File: config.mk
export PLATFORM = ihp-sg13g2
export DESIGN_NAME = multicycle_ctrl
export DESIGN_NICKNAME = d
export VERILOG_FILES = /design/src/rtl/riscv_pkg.sv /design/src/rtl/ctrl_opcode_dec.sv /design/src/rtl/multicycle_ctrl.sv
export SDC_FILE = /design/constraint.sdc
export NUM_CORES = 1
export LEC_CHECK = 0
export ABC_CLOCK_PERIOD_IN_PS = 3050
export BUFFER_PORTS_ARGS = -buffer_cell sg13g2_buf_2
export CAP_MARGIN = 30
export CORE_ASPECT_RATIO = 1.75
export CORE_MARGIN = 24
export CORE_UTILIZATION = 50
export CTS_CLUSTER_DIAMETER = 60
export DETAILED_ROUTE_END_ITERATION = 8
export HOLD_SLACK_MARGIN = 0.15
export MAX_ROUTING_LAYER = Metal4
export PLACE_DENSITY = 0.85
export REMOVE_ABC_BUFFERS = 1
export SLEW_MARGIN = 25
export SYNTH_ARGS = -nofsm -noshare
export SYNTH_HDL_FRONTEND = slang
export SYNTH_SLANG_ARGS = --single-unit
File: constraint.sdc
create_clock -name clk_i -period 3.05 [get_ports clk_i]
set_clock_uncertainty 0.05 [all_clocks]
set_input_delay 0 -clock clk_i [delete_from_list [all_inputs] [get_ports clk_i]]
set_output_delay 0 -clock clk_i [all_outputs]
set_load 0.03 [all_outputs]
File: src/rtl/riscv_pkg.sv
`default_nettype none
// ============================================================================
// Module      : riscv_pkg
// Description : Shared types for the multi-cycle RV32I control path.
//               - RV32I major-opcode constants
//               - Control FSM state encoding (ctrl_state_t)
//               - Datapath mux-select encodings
//               - One-hot instruction-class record
//               Build option: MULTICYCLE_CTRL_TRAP_EN adds the TRAP state.
// Revision    : 1.0 - initial release
// ============================================================================
package riscv_pkg;

    // RV32I major opcodes (instruction bits [6:0])
    localparam logic [6:0] OPC_LUI    = 7'b0110111;
    localparam logic [6:0] OPC_AUIPC  = 7'b0010111;
    localparam logic [6:0] OPC_JAL    = 7'b1101111;
    localparam logic [6:0] OPC_JALR   = 7'b1100111;
    localparam logic [6:0] OPC_BRANCH = 7'b1100011;
    localparam logic [6:0] OPC_LOAD   = 7'b0000011;
    localparam logic [6:0] OPC_STORE  = 7'b0100011;
    localparam logic [6:0] OPC_OP_IMM = 7'b0010011;
    localparam logic [6:0] OPC_OP     = 7'b0110011;
    localparam logic [6:0] OPC_FENCE  = 7'b0001111;
    localparam logic [6:0] OPC_SYSTEM = 7'b1110011;

    typedef enum logic [2:0] {
        ST_FETCH  = 3'd0,
        ST_DECODE = 3'd1,
        ST_EXEC   = 3'd2,
        ST_MEM    = 3'd3,
        ST_WB     = 3'd4
`ifdef MULTICYCLE_CTRL_TRAP_EN
        ,
        ST_TRAP   = 3'd5
`endif
    } ctrl_state_t;

    typedef enum logic [1:0] {
        PC_SRC_PLUS4 = 2'd0,   // PC + 4
        PC_SRC_IMM   = 2'd1,   // PC + immediate
        PC_SRC_ALU   = 2'd2    // ALU result with bit 0 cleared
    } pc_src_t;

    typedef enum logic [1:0] {
        SRC_A_RS1  = 2'd0,
        SRC_A_PC   = 2'd1,
        SRC_A_ZERO = 2'd2
    } alu_src_a_t;

    typedef enum logic [1:0] {
        WB_SEL_ALU = 2'd0,
        WB_SEL_MEM = 2'd1,
        WB_SEL_PC4 = 2'd2
    } wb_sel_t;

    typedef enum logic [1:0] {
        ALU_CTRL_ADD    = 2'd0,
        ALU_CTRL_FUNCT  = 2'd1,
        ALU_CTRL_BRANCH = 2'd2
    } alu_ctrl_t;

    localparam logic SRC_B_RS2 = 1'b0;
    localparam logic SRC_B_IMM = 1'b1;

    // Exactly one field is set for any opcode value.
    typedef struct packed {
        logic lui;
        logic auipc;
        logic jal;
        logic jalr;
        logic branch;
        logic load;
        logic store;
        logic op_imm;
        logic op;
        logic fence;
        logic system;
        logic illegal;
    } instr_class_t;

    // SYSTEM opcodes share the unknown-opcode handling.
    function automatic logic is_unsupported(input instr_class_t cls);
        return cls.system | cls.illegal;
    endfunction

endpackage
`default_nettype wire

File: src/rtl/ctrl_opcode_dec.sv
`default_nettype none
// ============================================================================
// Module      : ctrl_opcode_dec
// Description : Combinational RV32I opcode classifier. Maps the 7-bit major
//               opcode to a one-hot instruction-class record; any encoding
//               outside the supported set raises the illegal field.
// Ports       : i_opcode  in  7   instruction bits [6:0]
//               o_class   out     one-hot instruction class
// Revision    : 1.0 - initial release
// ============================================================================
module ctrl_opcode_dec
    import riscv_pkg::*;
(
    input  logic [6:0]   i_opcode,
    output instr_class_t o_class
);

    always_comb begin
        o_class = '0;
        case (i_opcode)
            OPC_LUI:    o_class.lui     = 1'b1;
            OPC_AUIPC:  o_class.auipc   = 1'b1;
            OPC_JAL:    o_class.jal     = 1'b1;
            OPC_JALR:   o_class.jalr    = 1'b1;
            OPC_BRANCH: o_class.branch  = 1'b1;
            OPC_LOAD:   o_class.load    = 1'b1;
            OPC_STORE:  o_class.store   = 1'b1;
            OPC_OP_IMM: o_class.op_imm  = 1'b1;
            OPC_OP:     o_class.op      = 1'b1;
            OPC_FENCE:  o_class.fence   = 1'b1;
            OPC_SYSTEM: o_class.system  = 1'b1;
            default:    o_class.illegal = 1'b1;
        endcase
    end

endmodule
`default_nettype wire

File: src/rtl/multicycle_ctrl.sv
`default_nettype none
// ============================================================================
// Module      : multicycle_ctrl
// Description : Multi-cycle RV32I control FSM (FETCH/DECODE/EXEC/MEM/WB).
//               Drives datapath mux selects, write enables and a
//               ready-handshaked unified memory request; counts retired
//               instructions. Outputs are combinational from state and IR
//               opcode and are all forced low while rst_i is high.
// Build option: MULTICYCLE_CTRL_TRAP_EN - unknown/SYSTEM opcodes enter a
//               sticky TRAP state (trap_o=1). Without it they retire as NOPs
//               and trap_o is tied low.
// Ports       : clk_i, rst_i (sync, active-high)
//               instruction_word_i[31:0]  IR contents
//               mem_ready_i               memory handshake completion
//               branch_taken_i            ALU compare result (EXEC)
//               mem_req_o, mem_we_o, mem_addr_sel_o   memory port control
//               ir_we_o, pc_we_o, pc_src_o[1:0]       IR/PC control
//               alu_src_a_o[1:0], alu_src_b_o, alu_ctrl_o[1:0]
//               rf_we_o, wb_sel_o[1:0]                register write-back
//               retire_o, instret_o[INSTRET_W-1:0]    retirement
//               trap_o                                illegal-instr flag
// Revision    : 1.0 - initial release
// ============================================================================
module multicycle_ctrl
    import riscv_pkg::*;
#(
    parameter int INSTRET_W = 32
) (
    input  logic                 clk_i,
    input  logic                 rst_i,
    input  logic [31:0]          instruction_word_i,
    input  logic                 mem_ready_i,
    input  logic                 branch_taken_i,
    output logic                 mem_req_o,
    output logic                 mem_we_o,
    output logic                 mem_addr_sel_o,
    output logic                 ir_we_o,
    output logic                 pc_we_o,
    output logic [1:0]           pc_src_o,
    output logic [1:0]           alu_src_a_o,
    output logic                 alu_src_b_o,
    output logic [1:0]           alu_ctrl_o,
    output logic                 rf_we_o,
    output logic [1:0]           wb_sel_o,
    output logic                 retire_o,
    output logic [INSTRET_W-1:0] instret_o,
    output logic                 trap_o
);

    ctrl_state_t          r_state;
    ctrl_state_t          w_next_state;
    logic [INSTRET_W-1:0] r_instret;
    instr_class_t         w_class;
    logic                 w_rd_nonzero;
    logic                 w_unused_ir;

    logic       w_mem_req;
    logic       w_mem_we;
    logic       w_mem_addr_sel;
    logic       w_ir_we;
    logic       w_pc_we;
    pc_src_t    w_pc_src;
    alu_src_a_t w_alu_src_a;
    logic       w_alu_src_b;
    alu_ctrl_t  w_alu_ctrl;
    logic       w_rf_we;
    wb_sel_t    w_wb_sel;
    logic       w_retire;

    ctrl_opcode_dec u_opcode_dec (
        .i_opcode (instruction_word_i[6:0]),
        .o_class  (w_class)
    );

    assign w_rd_nonzero = (instruction_word_i[11:7] != 5'd0);
    // Only opcode and rd steer control; the remaining fields go to the datapath.
    assign w_unused_ir  = ^instruction_word_i[31:12];

    always_ff @(posedge clk_i) begin
        if (rst_i) begin
            r_state <= ST_FETCH;
        end else begin
            r_state <= w_next_state;
        end
    end

    always_ff @(posedge clk_i) begin
        if (rst_i) begin
            r_instret <= '0;
        end else if (w_retire) begin
            r_instret <= r_instret + INSTRET_W'(1);
        end
    end

    always_comb begin
        w_next_state   = r_state;
        w_mem_req      = 1'b0;
        w_mem_we       = 1'b0;
        w_mem_addr_sel = 1'b0;
        w_ir_we        = 1'b0;
        w_pc_we        = 1'b0;
        w_pc_src       = PC_SRC_PLUS4;
        w_alu_src_a    = SRC_A_RS1;
        w_alu_src_b    = SRC_B_RS2;
        w_alu_ctrl     = ALU_CTRL_ADD;
        w_rf_we        = 1'b0;
        w_wb_sel       = WB_SEL_ALU;
        w_retire       = 1'b0;

        case (r_state)
            ST_FETCH: begin
                w_mem_req = 1'b1;
                if (mem_ready_i) begin
                    w_ir_we      = 1'b1;
                    w_next_state = ST_DECODE;
                end
            end

            // Register-file read and immediate generation settle here.
            ST_DECODE: begin
                w_next_state = ST_EXEC;
            end

            ST_EXEC: begin
                if (w_class.op || w_class.op_imm) begin
                    w_alu_ctrl   = ALU_CTRL_FUNCT;
                    w_alu_src_b  = w_class.op_imm ? SRC_B_IMM : SRC_B_RS2;
                    w_next_state = ST_WB;
                end else if (w_class.lui) begin
                    w_alu_src_a  = SRC_A_ZERO;
                    w_alu_src_b  = SRC_B_IMM;
                    w_next_state = ST_WB;
                end else if (w_class.auipc) begin
                    w_alu_src_a  = SRC_A_PC;
                    w_alu_src_b  = SRC_B_IMM;
                    w_next_state = ST_WB;
                end else if (w_class.load || w_class.store) begin
                    // Effective address rs1 + imm is captured for MEM.
                    w_alu_src_b  = SRC_B_IMM;
                    w_next_state = ST_MEM;
                end else if (w_class.branch) begin
                    w_alu_ctrl   = ALU_CTRL_BRANCH;
                    w_pc_we      = 1'b1;
                    w_pc_src     = branch_taken_i ? PC_SRC_IMM : PC_SRC_PLUS4;
                    w_retire     = 1'b1;
                    w_next_state = ST_FETCH;
                end else if (w_class.jal || w_class.jalr) begin
                    // rs1 + imm is the JALR target; JAL takes PC + imm in WB.
                    w_alu_src_b  = SRC_B_IMM;
                    w_next_state = ST_WB;
                end else if (w_class.fence) begin
                    w_pc_we      = 1'b1;
                    w_retire     = 1'b1;
                    w_next_state = ST_FETCH;
                end else if (is_unsupported(w_class)) begin
`ifdef MULTICYCLE_CTRL_TRAP_EN
                    w_next_state = ST_TRAP;
`else
                    w_pc_we      = 1'b1;
                    w_retire     = 1'b1;
                    w_next_state = ST_FETCH;
`endif
                end else begin
                    w_next_state = ST_FETCH;
                end
            end

            ST_MEM: begin
                w_mem_req      = 1'b1;
                w_mem_addr_sel = 1'b1;
                w_mem_we       = w_class.store;
                if (mem_ready_i) begin
                    if (w_class.store) begin
                        w_pc_we      = 1'b1;
                        w_retire     = 1'b1;
                        w_next_state = ST_FETCH;
                    end else begin
                        w_next_state = ST_WB;
                    end
                end
            end

            ST_WB: begin
                w_rf_we = w_rd_nonzero;
                if (w_class.load) begin
                    w_wb_sel = WB_SEL_MEM;
                end else if (w_class.jal || w_class.jalr) begin
                    w_wb_sel = WB_SEL_PC4;
                end
                w_pc_we = 1'b1;
                if (w_class.jal) begin
                    w_pc_src = PC_SRC_IMM;
                end else if (w_class.jalr) begin
                    w_pc_src = PC_SRC_ALU;
                end
                w_retire     = 1'b1;
                w_next_state = ST_FETCH;
            end

`ifdef MULTICYCLE_CTRL_TRAP_EN
            // Parked with every write disabled until reset.
            ST_TRAP: begin
                w_next_state = ST_TRAP;
            end
`endif

            default: begin
                w_next_state = ST_FETCH;
            end
        endcase
    end

    // Reset overrides every strobe so an aborted instruction writes nothing.
    assign mem_req_o      = w_mem_req      & ~rst_i;
    assign mem_we_o       = w_mem_we       & ~rst_i;
    assign mem_addr_sel_o = w_mem_addr_sel & ~rst_i;
    assign ir_we_o        = w_ir_we        & ~rst_i;
    assign pc_we_o        = w_pc_we        & ~rst_i;
    assign pc_src_o       = rst_i ? 2'd0 : w_pc_src;
    assign alu_src_a_o    = rst_i ? 2'd0 : w_alu_src_a;
    assign alu_src_b_o    = w_alu_src_b    & ~rst_i;
    assign alu_ctrl_o     = rst_i ? 2'd0 : w_alu_ctrl;
    assign rf_we_o        = w_rf_we        & ~rst_i;
    assign wb_sel_o       = rst_i ? 2'd0 : w_wb_sel;
    assign retire_o       = w_retire       & ~rst_i;
    assign instret_o      = rst_i ? '0 : r_instret;

`ifdef MULTICYCLE_CTRL_TRAP_EN
    assign trap_o = (r_state == ST_TRAP) & ~rst_i;
`else
    assign trap_o = 1'b0;
`endif

endmodule
`default_nettype wire
==> flow_summary.yaml, run 1 <==
place:
  hpwl_um: 7230
  numPortBuffers: 63
  gp_congestion: 0.701
  dpl-instance-area_sq_um: 5010
  place_inst: 388
timing:
  hold_viol_final: 0
  drv_slew: 0
  drv_fanout: 0
  rsz0062_at_grt: "no"
  holdWs_ps: 174
  worst_slew_pin_slew_ps: 429
  fmax_mhz: 500
  totalNegativeSetupSlack_ps: 0
  finalCritPeriodShare_pct: 65.5
  max_slew_margin_pct: 82.9
  finalCriticalPeriod_ps: 2000
  setup_violations: 0
pwr:
  finalPower_uw: 914
  power.density_nw_per_um2: 173
  ir_drop_mv: 1.06
  p_leak_nw: 199
synth:
  ys_types: 32
  syn_area_per_cell_sq_um: 14.7
  syn_area_sq_um: 4230
  seq_area_frac_synth_pct: 40.5
  synth_seq_cells: 35
  synth_warnings: 1
  synth_cells: 288
clocking:
  cts_made_buffers: 9
  cts_sinks: 35
  cts_tree: "built"
  cts-root-buf: "buf_4"
  clk_latency_ps: 220
  cts_hold_buf: 6
  path_clk_slew_ps: 40
  cts_resized: 0
  h-tree-depth: 3
  cts_setup_buffers: 0
  clock_path_buffers: 2
worst_hold_path:
  hp-class: "input port to output pin"
global_route:
  metal4_usage_pct: 0.0474
  antenna_found_initial: 0
  grt_max_degree: 9
  grt_pass1_vias: 2241
  use_metal3_pct: 8.50
  gr-total-overflow: 0
  grt_pass1_wl_um: 14100
  grt-busiest-layer: "Metal2"
  globalRoutemetal2Util_pct: 18.2
  track_usage_pct: 8.87
final_layout:
  fin_area_sq_um: 5270
  diodes: 0
  final_nets: 441
  finalNonFillerCells: 408
  drive_gt1_share_pct: 19.1
  areaGrowthSynthToFinish_pct: 24.5
worst_setup_path:
  worstSetupEndpointType: "flip-flop"
  setup.worst_path.start_class: "input port"
  critPathLaunch: "instruction_word_i[4]"
  cp_max_fo: 8
  path_class: "input port to flip-flop"
  r2r-end: "r_instret[13]"
  r2r_slack_ps: 1260
  r2r_start: "r_state[0]"
  cp-endpoint: "r_instret[13]"
  reg2regPathDepth: 8
  cp_data_arrival_time_ps: 2050
  critPathRequiredTime_ps: 3100
routing:
  wirelength_um: 8980
  via_count: 2259
  wl_per_cell_um: 22.0
  drc_errors: 0
  first_pass_iters: 4
  via_per_inst: 5.54
  ant_nets: 0
  drt_iter0_drc: 145
floorplanning:
  dieArea_sq_um: 20000
  die_h_um: 170
  start_util_pct: 52.3
  tap_cells: 0
  top_level_ports: 85
  die_w_um: 118
  core-area_sq_um: 8100
  rows: 31
status:
  outcome: "completed"
run:
  drv_cap: 0
-- layout by cell type (no fill, tap or decap) --
cell           synthesis  final
inv_1                 12     17
a221oi_1               1      1
nor2_1                30     30
buf_2                  4     63
dfrbpq_1              35     35
a21oi_1               22     22
and4_2                 1      1
and2_1                 8      8
nand2_1               11     11
nor4_1                 9      9
or3_2                  1      1
nor2b_1               32     32
buf_1                  9     22
dlygate4sd3_1          0      6
mux2_1                12     12
nand3b_1               3      3
buf_4                  5      9
and3_1                 6      6
tielo                  1      1
tiehi                  1     35
or4_2                  1      1
nor3_1                11     11
and4_1                 2      2
or4_1                  1      1
or3_1                 17     17
nand4_1                7      7
o21ai_1               21     21
or2_1                  2      2
nand3_1               17     17
a22oi_1                1      1
xor2_1                 1      1
nor4_2                 3      3
-- layer usage --
metal	vias up	wire [um]
Metal1	1238	-
Metal2	987	5260
Metal3	34	3540
Metal4	0	178
Metal5	-	0
-- synth_stat cells --
master	instances	area [sq um]
nor4_2	3	65.3
buf_1	9	65.3
or4_1	1	14.5
or2_1	2	18.1
mux2_1	12	218
and3_1	6	76.2
a22oi_1	1	10.8
buf_4	5	72.6
o21ai_1	21	191
tielo	1	7.26
or3_1	17	216
buf_8	1	23.6
dfrbpq_1	35	1710
or4_2	1	16.3
buf_2	4	36.3
nand3_1	17	154
nor4_1	9	98.0
tiehi	1	7.26
a221oi_1	1	14.5
nor3_1	11	99.8
inv_1	12	65.3
and4_2	1	16.3
nor2b_1	32	290
a21oi_1	22	200
nand3b_1	3	38.1
xor2_1	1	14.5
and4_1	2	29.0
nand2_1	11	79.8
and2_1	8	72.6
nand4_1	7	76.2
or3_2	1	14.5
nor2_1	30	218
-- layout make-up --
type                    instances  area, sq um
fillers                       438         2830
multi-input cells             220         2240
flip-flops and latches         35         1710
repair buffers                 91          829
tie cells                      36          261
clock buffers                   9          131
inverters                      12         65.3
clock inverters                 5         27.2
-- critical path: stages --
cell and delay, ps:
dlygate4sd3_1 360, buf_2 90, nand3b_1 160, nor2_1 170, nor4_1 90, nor4_1 380, buf_1 240, buf_1 170
buf_1 170, nor3_1 80, mux2_1 140
-- cell families after synthesis --
family                    synth area share [%]
DFF                                       40.5
muxes                                     5.14
and+or+nand+nor                           37.6
xor gates and xnor gates                 0.343
other                                    0.343
buffers and inverters                     6.22
AOI/OAI and AO/OA                         9.81
-- flip-flops by register name (all words and copies together), names as in the netlist --
signal / cells
r_instret: 32
r_state: 3
-- how the worst min path moves through the flow --
stage / startpoint / to / slack, ps / depth (start not counted)
floorplan: rst_i / r_instret[12] / 3 / 1
finish: instruction_word_i[3] / pc_src_o[1] / 170 / 3
global placement: rst_i / r_instret[15] / 140 / 2
detailed placement: rst_i / r_instret[15] / 140 / 2
CTS: instruction_word_i[3] / r_state[2] / 170 / 5
global route: instruction_word_i[3] / pc_src_o[1] / 190 / 3
-- metrics by stage --
stage               utilization (%)  setup slack, ps
finish                         65.1             1050
global route                   65.1              842
CTS                            65.1             1060
detailed placement             61.9             1120
global placement               61.9             1160
floorplan                         -             -233
-- power breakdown --
part / internal (mW) / switching (mW)
logic: 0.0225 / 0.0396
clock network: 0.113 / 0.113
registers: 0.623 / 0.00251
total: 0.758 / 0.155
(Power assumes the default switching activity.)
==> run 2: changes to the inputs <==
--- a/config.mk
+++ b/config.mk
@@ -5,17 +5,18 @@
 export SDC_FILE = /design/constraint.sdc
 export NUM_CORES = 1
 export LEC_CHECK = 0
-export ABC_CLOCK_PERIOD_IN_PS = 3050
+export ABC_AREA = 1
+export ABC_CLOCK_PERIOD_IN_PS = 1800
 export BUFFER_PORTS_ARGS = -buffer_cell sg13g2_buf_2
 export CAP_MARGIN = 30
 export CORE_ASPECT_RATIO = 1.75
 export CORE_MARGIN = 24
-export CORE_UTILIZATION = 50
+export CORE_UTILIZATION = 46
 export CTS_CLUSTER_DIAMETER = 60
 export DETAILED_ROUTE_END_ITERATION = 8
 export HOLD_SLACK_MARGIN = 0.15
 export MAX_ROUTING_LAYER = Metal4
-export PLACE_DENSITY = 0.85
+export PLACE_DENSITY = 0.83
 export REMOVE_ABC_BUFFERS = 1
 export SLEW_MARGIN = 25
 export SYNTH_ARGS = -nofsm -noshare
==> constraint.sdc (replaced) <==
create_clock -name clk_i -period 1.8 [get_ports clk_i]
set_clock_uncertainty 0.05 [all_clocks]
set_input_delay 0 -clock clk_i [delete_from_list [all_inputs] [get_ports clk_i]]
set_output_delay 0 -clock clk_i [all_outputs]
set_load 0.03 [all_outputs]
==> run 2 against run 1 <==
- clock power up 67%
- via count down 5.0%
- global-route usage down 0.66 points
- non-clock buffer count down 9
- sequential share of layout area up 1.7 points
- synthesized cell count up 5.9%
- utilization down 3.6 points
- sequential power up 69%
- design area down 4.9%
- critical endpoint is now r_instret[31]
- highest routed layer unchanged
==> flow_summary.yaml, run 2 <==
floorplanning:
  die_w_um: 118
  rows: 31
  top_level_ports: 85
  dieArea_sq_um: 20000
  start_util_pct: 47.9
  die_h_um: 170
  core-area_sq_um: 8160
  tap_cells: 0
worst_setup_path:
  path_class: "flip-flop to flip-flop"
  cp_data_arrival_time_ps: 1710
  cp_slowest_stage_delay_ps: 220
  worst-path-buf-inv: 2
  crit_slowest_cell: "dfrbpq_2"
  cp_max_fo: 5
  worstSetupEndpointType: "flip-flop"
  path_cells: "inv_4, nor3_2, nor2b_1, nand3_1, nand2_2, nand4_1, nor3_2, buf_1, nand4_1, nand2_1, nor2b_2"
  critPathRequiredTime_ps: 1870
  critPathLaunch: "r_state[1]"
  setup.worst_path.start_class: "flip-flop"
  cp_top_family: "simple AND/OR/NAND/NOR gates"
  r2r_slack_ps: 150
  r2r_start: "r_state[1]"
routing:
  dr_wl_metal4_um: 174
  wl_per_cell_um: 19.1
  metal3WireLength_um: 2830
  ant_nets: 0
  drt_iter0_drc: 174
  wirelength_um: 8130
  metal2_length_um: 5130
  drc_errors: 0
  first_pass_iters: 4
  via_per_inst: 5.05
  via_count: 2146
  top_layer: "Metal4"
final_layout:
  final_nets: 458
  final_cell_mix: "nor2_1 (63), buf_2 (63), inv_1 (47)"
  top_regs: "r_instret x32, r_state x3"
  n_fill_cell: 479
  fin_util_pct: 61.4
  largest_register: "r_instret"
  areaGrowthSynthToFinish_pct: 28.3
  diodes: 0
  finalNonFillerCells: 425
  drive_gt1_share_pct: 22.1
  largest_reg_flops: 32
timing:
  drv_fanout: 0
  drv_slew: 0
  max_slew_margin_pct: 90.1
  finalCritPeriodShare_pct: 91.5
  holdWs_ps: 164
  hold_viol_final: 0
  setup_violations: 0
  fmax_mhz: 607
  totalNegativeSetupSlack_ps: 0
  rsz0062_at_grt: "no"
  finalCriticalPeriod_ps: 1650
  worst_slew_pin_slew_ps: 248
global_route:
  grt_max_degree: 9
  grt_pass1_vias: 2045
  track_usage_pct: 8.21
  grt_pass1_wl_um: 12900
  gr-total-overflow: 0
  antenna_found_initial: 0
status:
  outcome: "completed"
synth:
  synth_warnings: 1
  synth_seq_cells: 35
  synth_area_leader_cell: "dfrbpq_1"
  ys_types: 26
  yosysMostFrequentCell: "nor2_1"
  seq_area_frac_synth_pct: 43.9
  synth_area_leaders: "dfrbpq_1 (44%), nor2_1 (12%), nor3_1 (7.7%), inv_1 (5.9%), nand2_1 (5.8%)"
  synth_cells: 305
  synthTopCellsByCount: "nor2_1 (64), inv_1 (42), dfrbpq_1 (35)"
  synth_flop_cell: "dfrbpq_1"
  syn_area_per_cell_sq_um: 12.8
  synth_top_area_share_pct: 43.9
  syn_area_sq_um: 3900
pwr:
  ir_drop_mv: 8.04
  p_leak_nw: 213
  finalPower_mw: 1.52
  power.density_nw_per_um2: 304
clocking:
  path_clk_slew_ps: 40
  h-tree-depth: 3
  cts_tree: "built"
  clock_path_buffers: 2
  clk_latency_ps: 230
  cts_made_buffers: 9
  cts_sinks: 35
  cts-root-buf: "buf_4"
place:
  place_inst: 404
  hpwl_um: 6770
  gp_congestion: 0.679
  numPortBuffers: 63
run:
  drv_cap: 0
worst_hold_path:
  hp-class: "input port to output pin"
  holdCritStartpoint: "instruction_word_i[3]"
[run 2: cell types whose count changed after synthesis, moves of 6 or more]
cell     before  now
nand2_1      11   31
a21oi_1      22   16
or3_1        17    0
nor2_1       30   64
nor3_1       11   33
nor2b_1      32   17
mux2_1       12    0
o21ai_1      21    5
and2_1        8    2
inv_1        12   42
[run 2: layout make-up]
class / instances / area, sq um / share of cell area, %
clock buffer: 9 / 131 / 2.61
clock inverter: 5 / 27.2 / 0.543
inverter: 46 / 265 / 5.29
multi-input combinational: 212 / 1850 / 36.9
sequential: 35 / 1720 / 34.3
tie: 36 / 261 / 5.21
timing repair buffer: 82 / 764 / 15.2
[run 2: power breakdown]
group          internal [mW]  switching [mW]
Sequential              1.06         0.00295
Clock                  0.191           0.187
Combinational         0.0297          0.0573
Total                   1.28           0.247
[run 2: cells by family (layout without fill, tap and decap cells)]
| logic type | after synthesis | after routing | share of synthesized area [%] |
|---|---|---|---|
| AO/OA/AOI/OAI | 22 | 22 | 5.16 |
| flip-flops | 35 | 35 | 43.9 |
| buffers and inverters | 56 | 142 | 8.64 |
| AND/OR/NAND/NOR | 190 | 190 | 41.9 |
| other | 2 | 36 | 0.372 |
[run 2: what timing repair did]
item | CTS | global route
endpoints found under the setup margin | 0 | 4
resized for setup | 0 | 3
setup buffers | 0 | 1
hold buffers | 6 | 0
endpoints found under the hold margin | 19 | 0
[run 2: routing by layer]
metal   GRT usage [%]  up-vias
Metal5              -        -
Metal4              0        0
Metal3           7.05       42
Metal2           18.0      905
Metal1              -     1199
[run 2: final timing paths]
path              endpoint  cells past startpoint
min            pc_src_o[1]                      3
min reg2reg  r_instret[29]                      2
max          r_instret[31]                     11
max reg2reg  r_instret[31]                     11
[run 2: through the flow]
| stage | setup slack [ps] | area, sq um |
|---|---|---|
| 3_3_place_gp | 246 | 4740 |
| 3_5_place_dp | 198 | 4740 |
| 2_1_floorplan | 318 | 4080 |
| 4_1_cts | 161 | 4990 |
| 6_report | 153 | 5010 |
| 5_1_grt | 13.2 | 5010 |
[run 2: worst reg2reg max path, stage by stage (launching register included)]
cell      delay, ps
dfrbpq_2        220
inv_4            40
nor3_2          160
nor2b_1         150
nand3_1         110
nand2_2         100
nand4_1         190
nor3_2          210
buf_1           130
nand4_1         100
nand2_1          60
nor2b_2          30
==> run 3: changes to the inputs <==
--- a/config.mk
+++ b/config.mk
@@ -9,7 +9,7 @@
 export ABC_CLOCK_PERIOD_IN_PS = 1800
 export BUFFER_PORTS_ARGS = -buffer_cell sg13g2_buf_2
 export CAP_MARGIN = 30
-export CORE_ASPECT_RATIO = 1.75
+export CORE_ASPECT_RATIO = 0.6
 export CORE_MARGIN = 24
 export CORE_UTILIZATION = 46
 export CTS_CLUSTER_DIAMETER = 60
==> run 3 against run 2 <==
- combinational power fell by 1%
- critical path depth fell by 1
- routed wire length rose by 0.44%
- utilization rose by 0.45 points
- highest routed layer unchanged
==> flow_summary.yaml, run 3 (same netlist as run 2, synthesis figures left out) <==
global_route:
  grt_pass1_vias: 2159
  antenna_found_initial: 0
  track_usage_pct: 7.99
  gr-total-overflow: 0
  grt_pass1_wl_um: 13000
  grt_max_degree: 9
routing:
  wl_per_cell_um: 19.3
  via_count: 2061
  first_pass_iters: 4
  drt_iter0_drc: 114
  via_per_inst: 4.86
  drc_errors: 0
  wirelength_um: 8160
  ant_nets: 0
floorplanning:
  core-area_sq_um: 8070
  dieArea_sq_um: 19900
  die_w_um: 167
  rows: 18
  top_level_ports: 85
  tap_cells: 0
  die_h_um: 119
  start_util_pct: 48.4
final_layout:
  largest_reg_flops: 32
  final_cell_mix: "nor2_1 (63), buf_2 (63), inv_1 (47)"
  fin_area_sq_um: 4990
  areaGrowthSynthToFinish_pct: 27.9
  final_nets: 457
  diodes: 0
  largest_register: "r_instret"
  top_regs: "r_instret x32, r_state x3"
  finalNonFillerCells: 424
  drive_gt1_share_pct: 21.9
timing:
  fin_ws_ps: 210
  setup_violations: 0
  drv_fanout: 0
  max_slew_margin_pct: 90.0
  rsz0062_at_grt: "no"
  worst_slew_pin_slew_ps: 251
  hold_viol_final: 0
  drv_slew: 0
  finalCriticalPeriod_ps: 1590
  finalCritPeriodShare_pct: 88.3
  fmax_mhz: 629
  totalNegativeSetupSlack_ps: 0
clocking:
  cts-root-buf: "buf_4"
  cts_sinks: 35
  path_clk_slew_ps: 40
  clk_latency_ps: 220
  h-tree-depth: 3
  cts_setup_buffers: 0
  clock_path_buffers: 2
  cts_made_buffers: 9
  cts_tree: "built"
place:
  place_inst: 405
  dpl-instance-area_sq_um: 4740
  hpwl_um: 6900
  numPortBuffers: 63
  gp_congestion: 0.629
  dp_slack_ps: 145
worst_setup_path:
  cp-endpoint: "r_instret[31]"
  setup.worst_path.start_class: "flip-flop"
  r2r_start: "r_state[1]"
  path_class: "flip-flop to flip-flop"
  critPathRequiredTime_ps: 1860
  cp_max_fo: 6
  worstSetupEndpointType: "flip-flop"
  cp_data_arrival_time_ps: 1650
  r2r-end: "r_instret[31]"
  critPathLaunch: "r_state[1]"
  reg2regPathDepth: 10
  r2r_slack_ps: 210
run:
  drv_cap: 0
pwr:
  ir_drop_mv: 4.21
  p_leak_nw: 208
  finalPower_mw: 1.51
  power.density_nw_per_um2: 303
worst_hold_path:
  hp-class: "input port to output pin"
status:
  outcome: "completed"
-- run 3: cell count changes in the layout (fill, tap and decap cells not counted) --
cell / before / now
dfrbpq_2: 1 / 0
dlygate4sd3_1: 6 / 5
dfrbpq_1: 34 / 35
-- run 3: how the worst min path moves through the flow --
stage | start | end | depth (start not counted)
floorplan | rst_i | r_state[0] | 1
global placement | rst_i | r_instret[4] | 2
detailed placement | rst_i | r_instret[4] | 2
CTS | instruction_word_i[3] | pc_src_o[1] | 3
global route | instruction_word_i[3] | pc_src_o[1] | 3
finish | instruction_word_i[3] | pc_src_o[1] | 3
-- run 3: routing by layer --
| layer | up-vias | global-route usage, % | part of all wire, % | routed length [um] |
|---|---|---|---|---|
| Metal1 | 1192 | - | - | - |
| Metal2 | 856 | 14.5 | 56 | 4550 |
| Metal3 | 13 | 9.06 | 43 | 3550 |
| Metal4 | 0 | 0 | 0.77 | 63 |
| Metal5 | - | - | 0 | 0 |
-- run 3: final cells by class --
cell class | count | area (sq um)
Timing Repair Buffer | 81 | 748
Sequential cell | 35 | 1710
Fill cell | 465 | 3070
Clock buffer | 9 | 131
Multi-Input combinational cell | 212 | 1850
Inverter | 46 | 265
Tie cell | 36 | 261
Clock inverter | 5 | 27.2
-- run 3: report_power, final --
part	switching (mW)	internal, mW
sequential	0.00283	1.06
clock	0.179	0.191
combinational	0.0570	0.0288
-- run 3: metrics by stage --
| stage | util [%] | hold slack, ps |
|---|---|---|
| 6_report | 61.9 | 166 |
| 3_3_place_gp | 58.8 | 129 |
| 4_1_cts | 61.8 | 166 |
| 5_1_grt | 61.9 | 178 |
| 2_1_floorplan | - | 2.72 |
| 3_5_place_dp | 58.8 | 143 |
-- run 3: timing repair --
action,4_1_cts,5_1_grt
hold buffers,5,0
setup endpoints to repair,0,2
resized for setup,0,2
hold endpoints to repair,7,0
-- run 3: critical path, stage by stage (launching register included) --
cell      delay [ps]
dfrbpq_1         230
inv_4             40
nor3_2           130
nor2b_1          140
nand3_1          100
nand2_2           90
nand4_1          160
nor3_2           220
nand3_1          140
nand2_1           60
nor2b_2          100
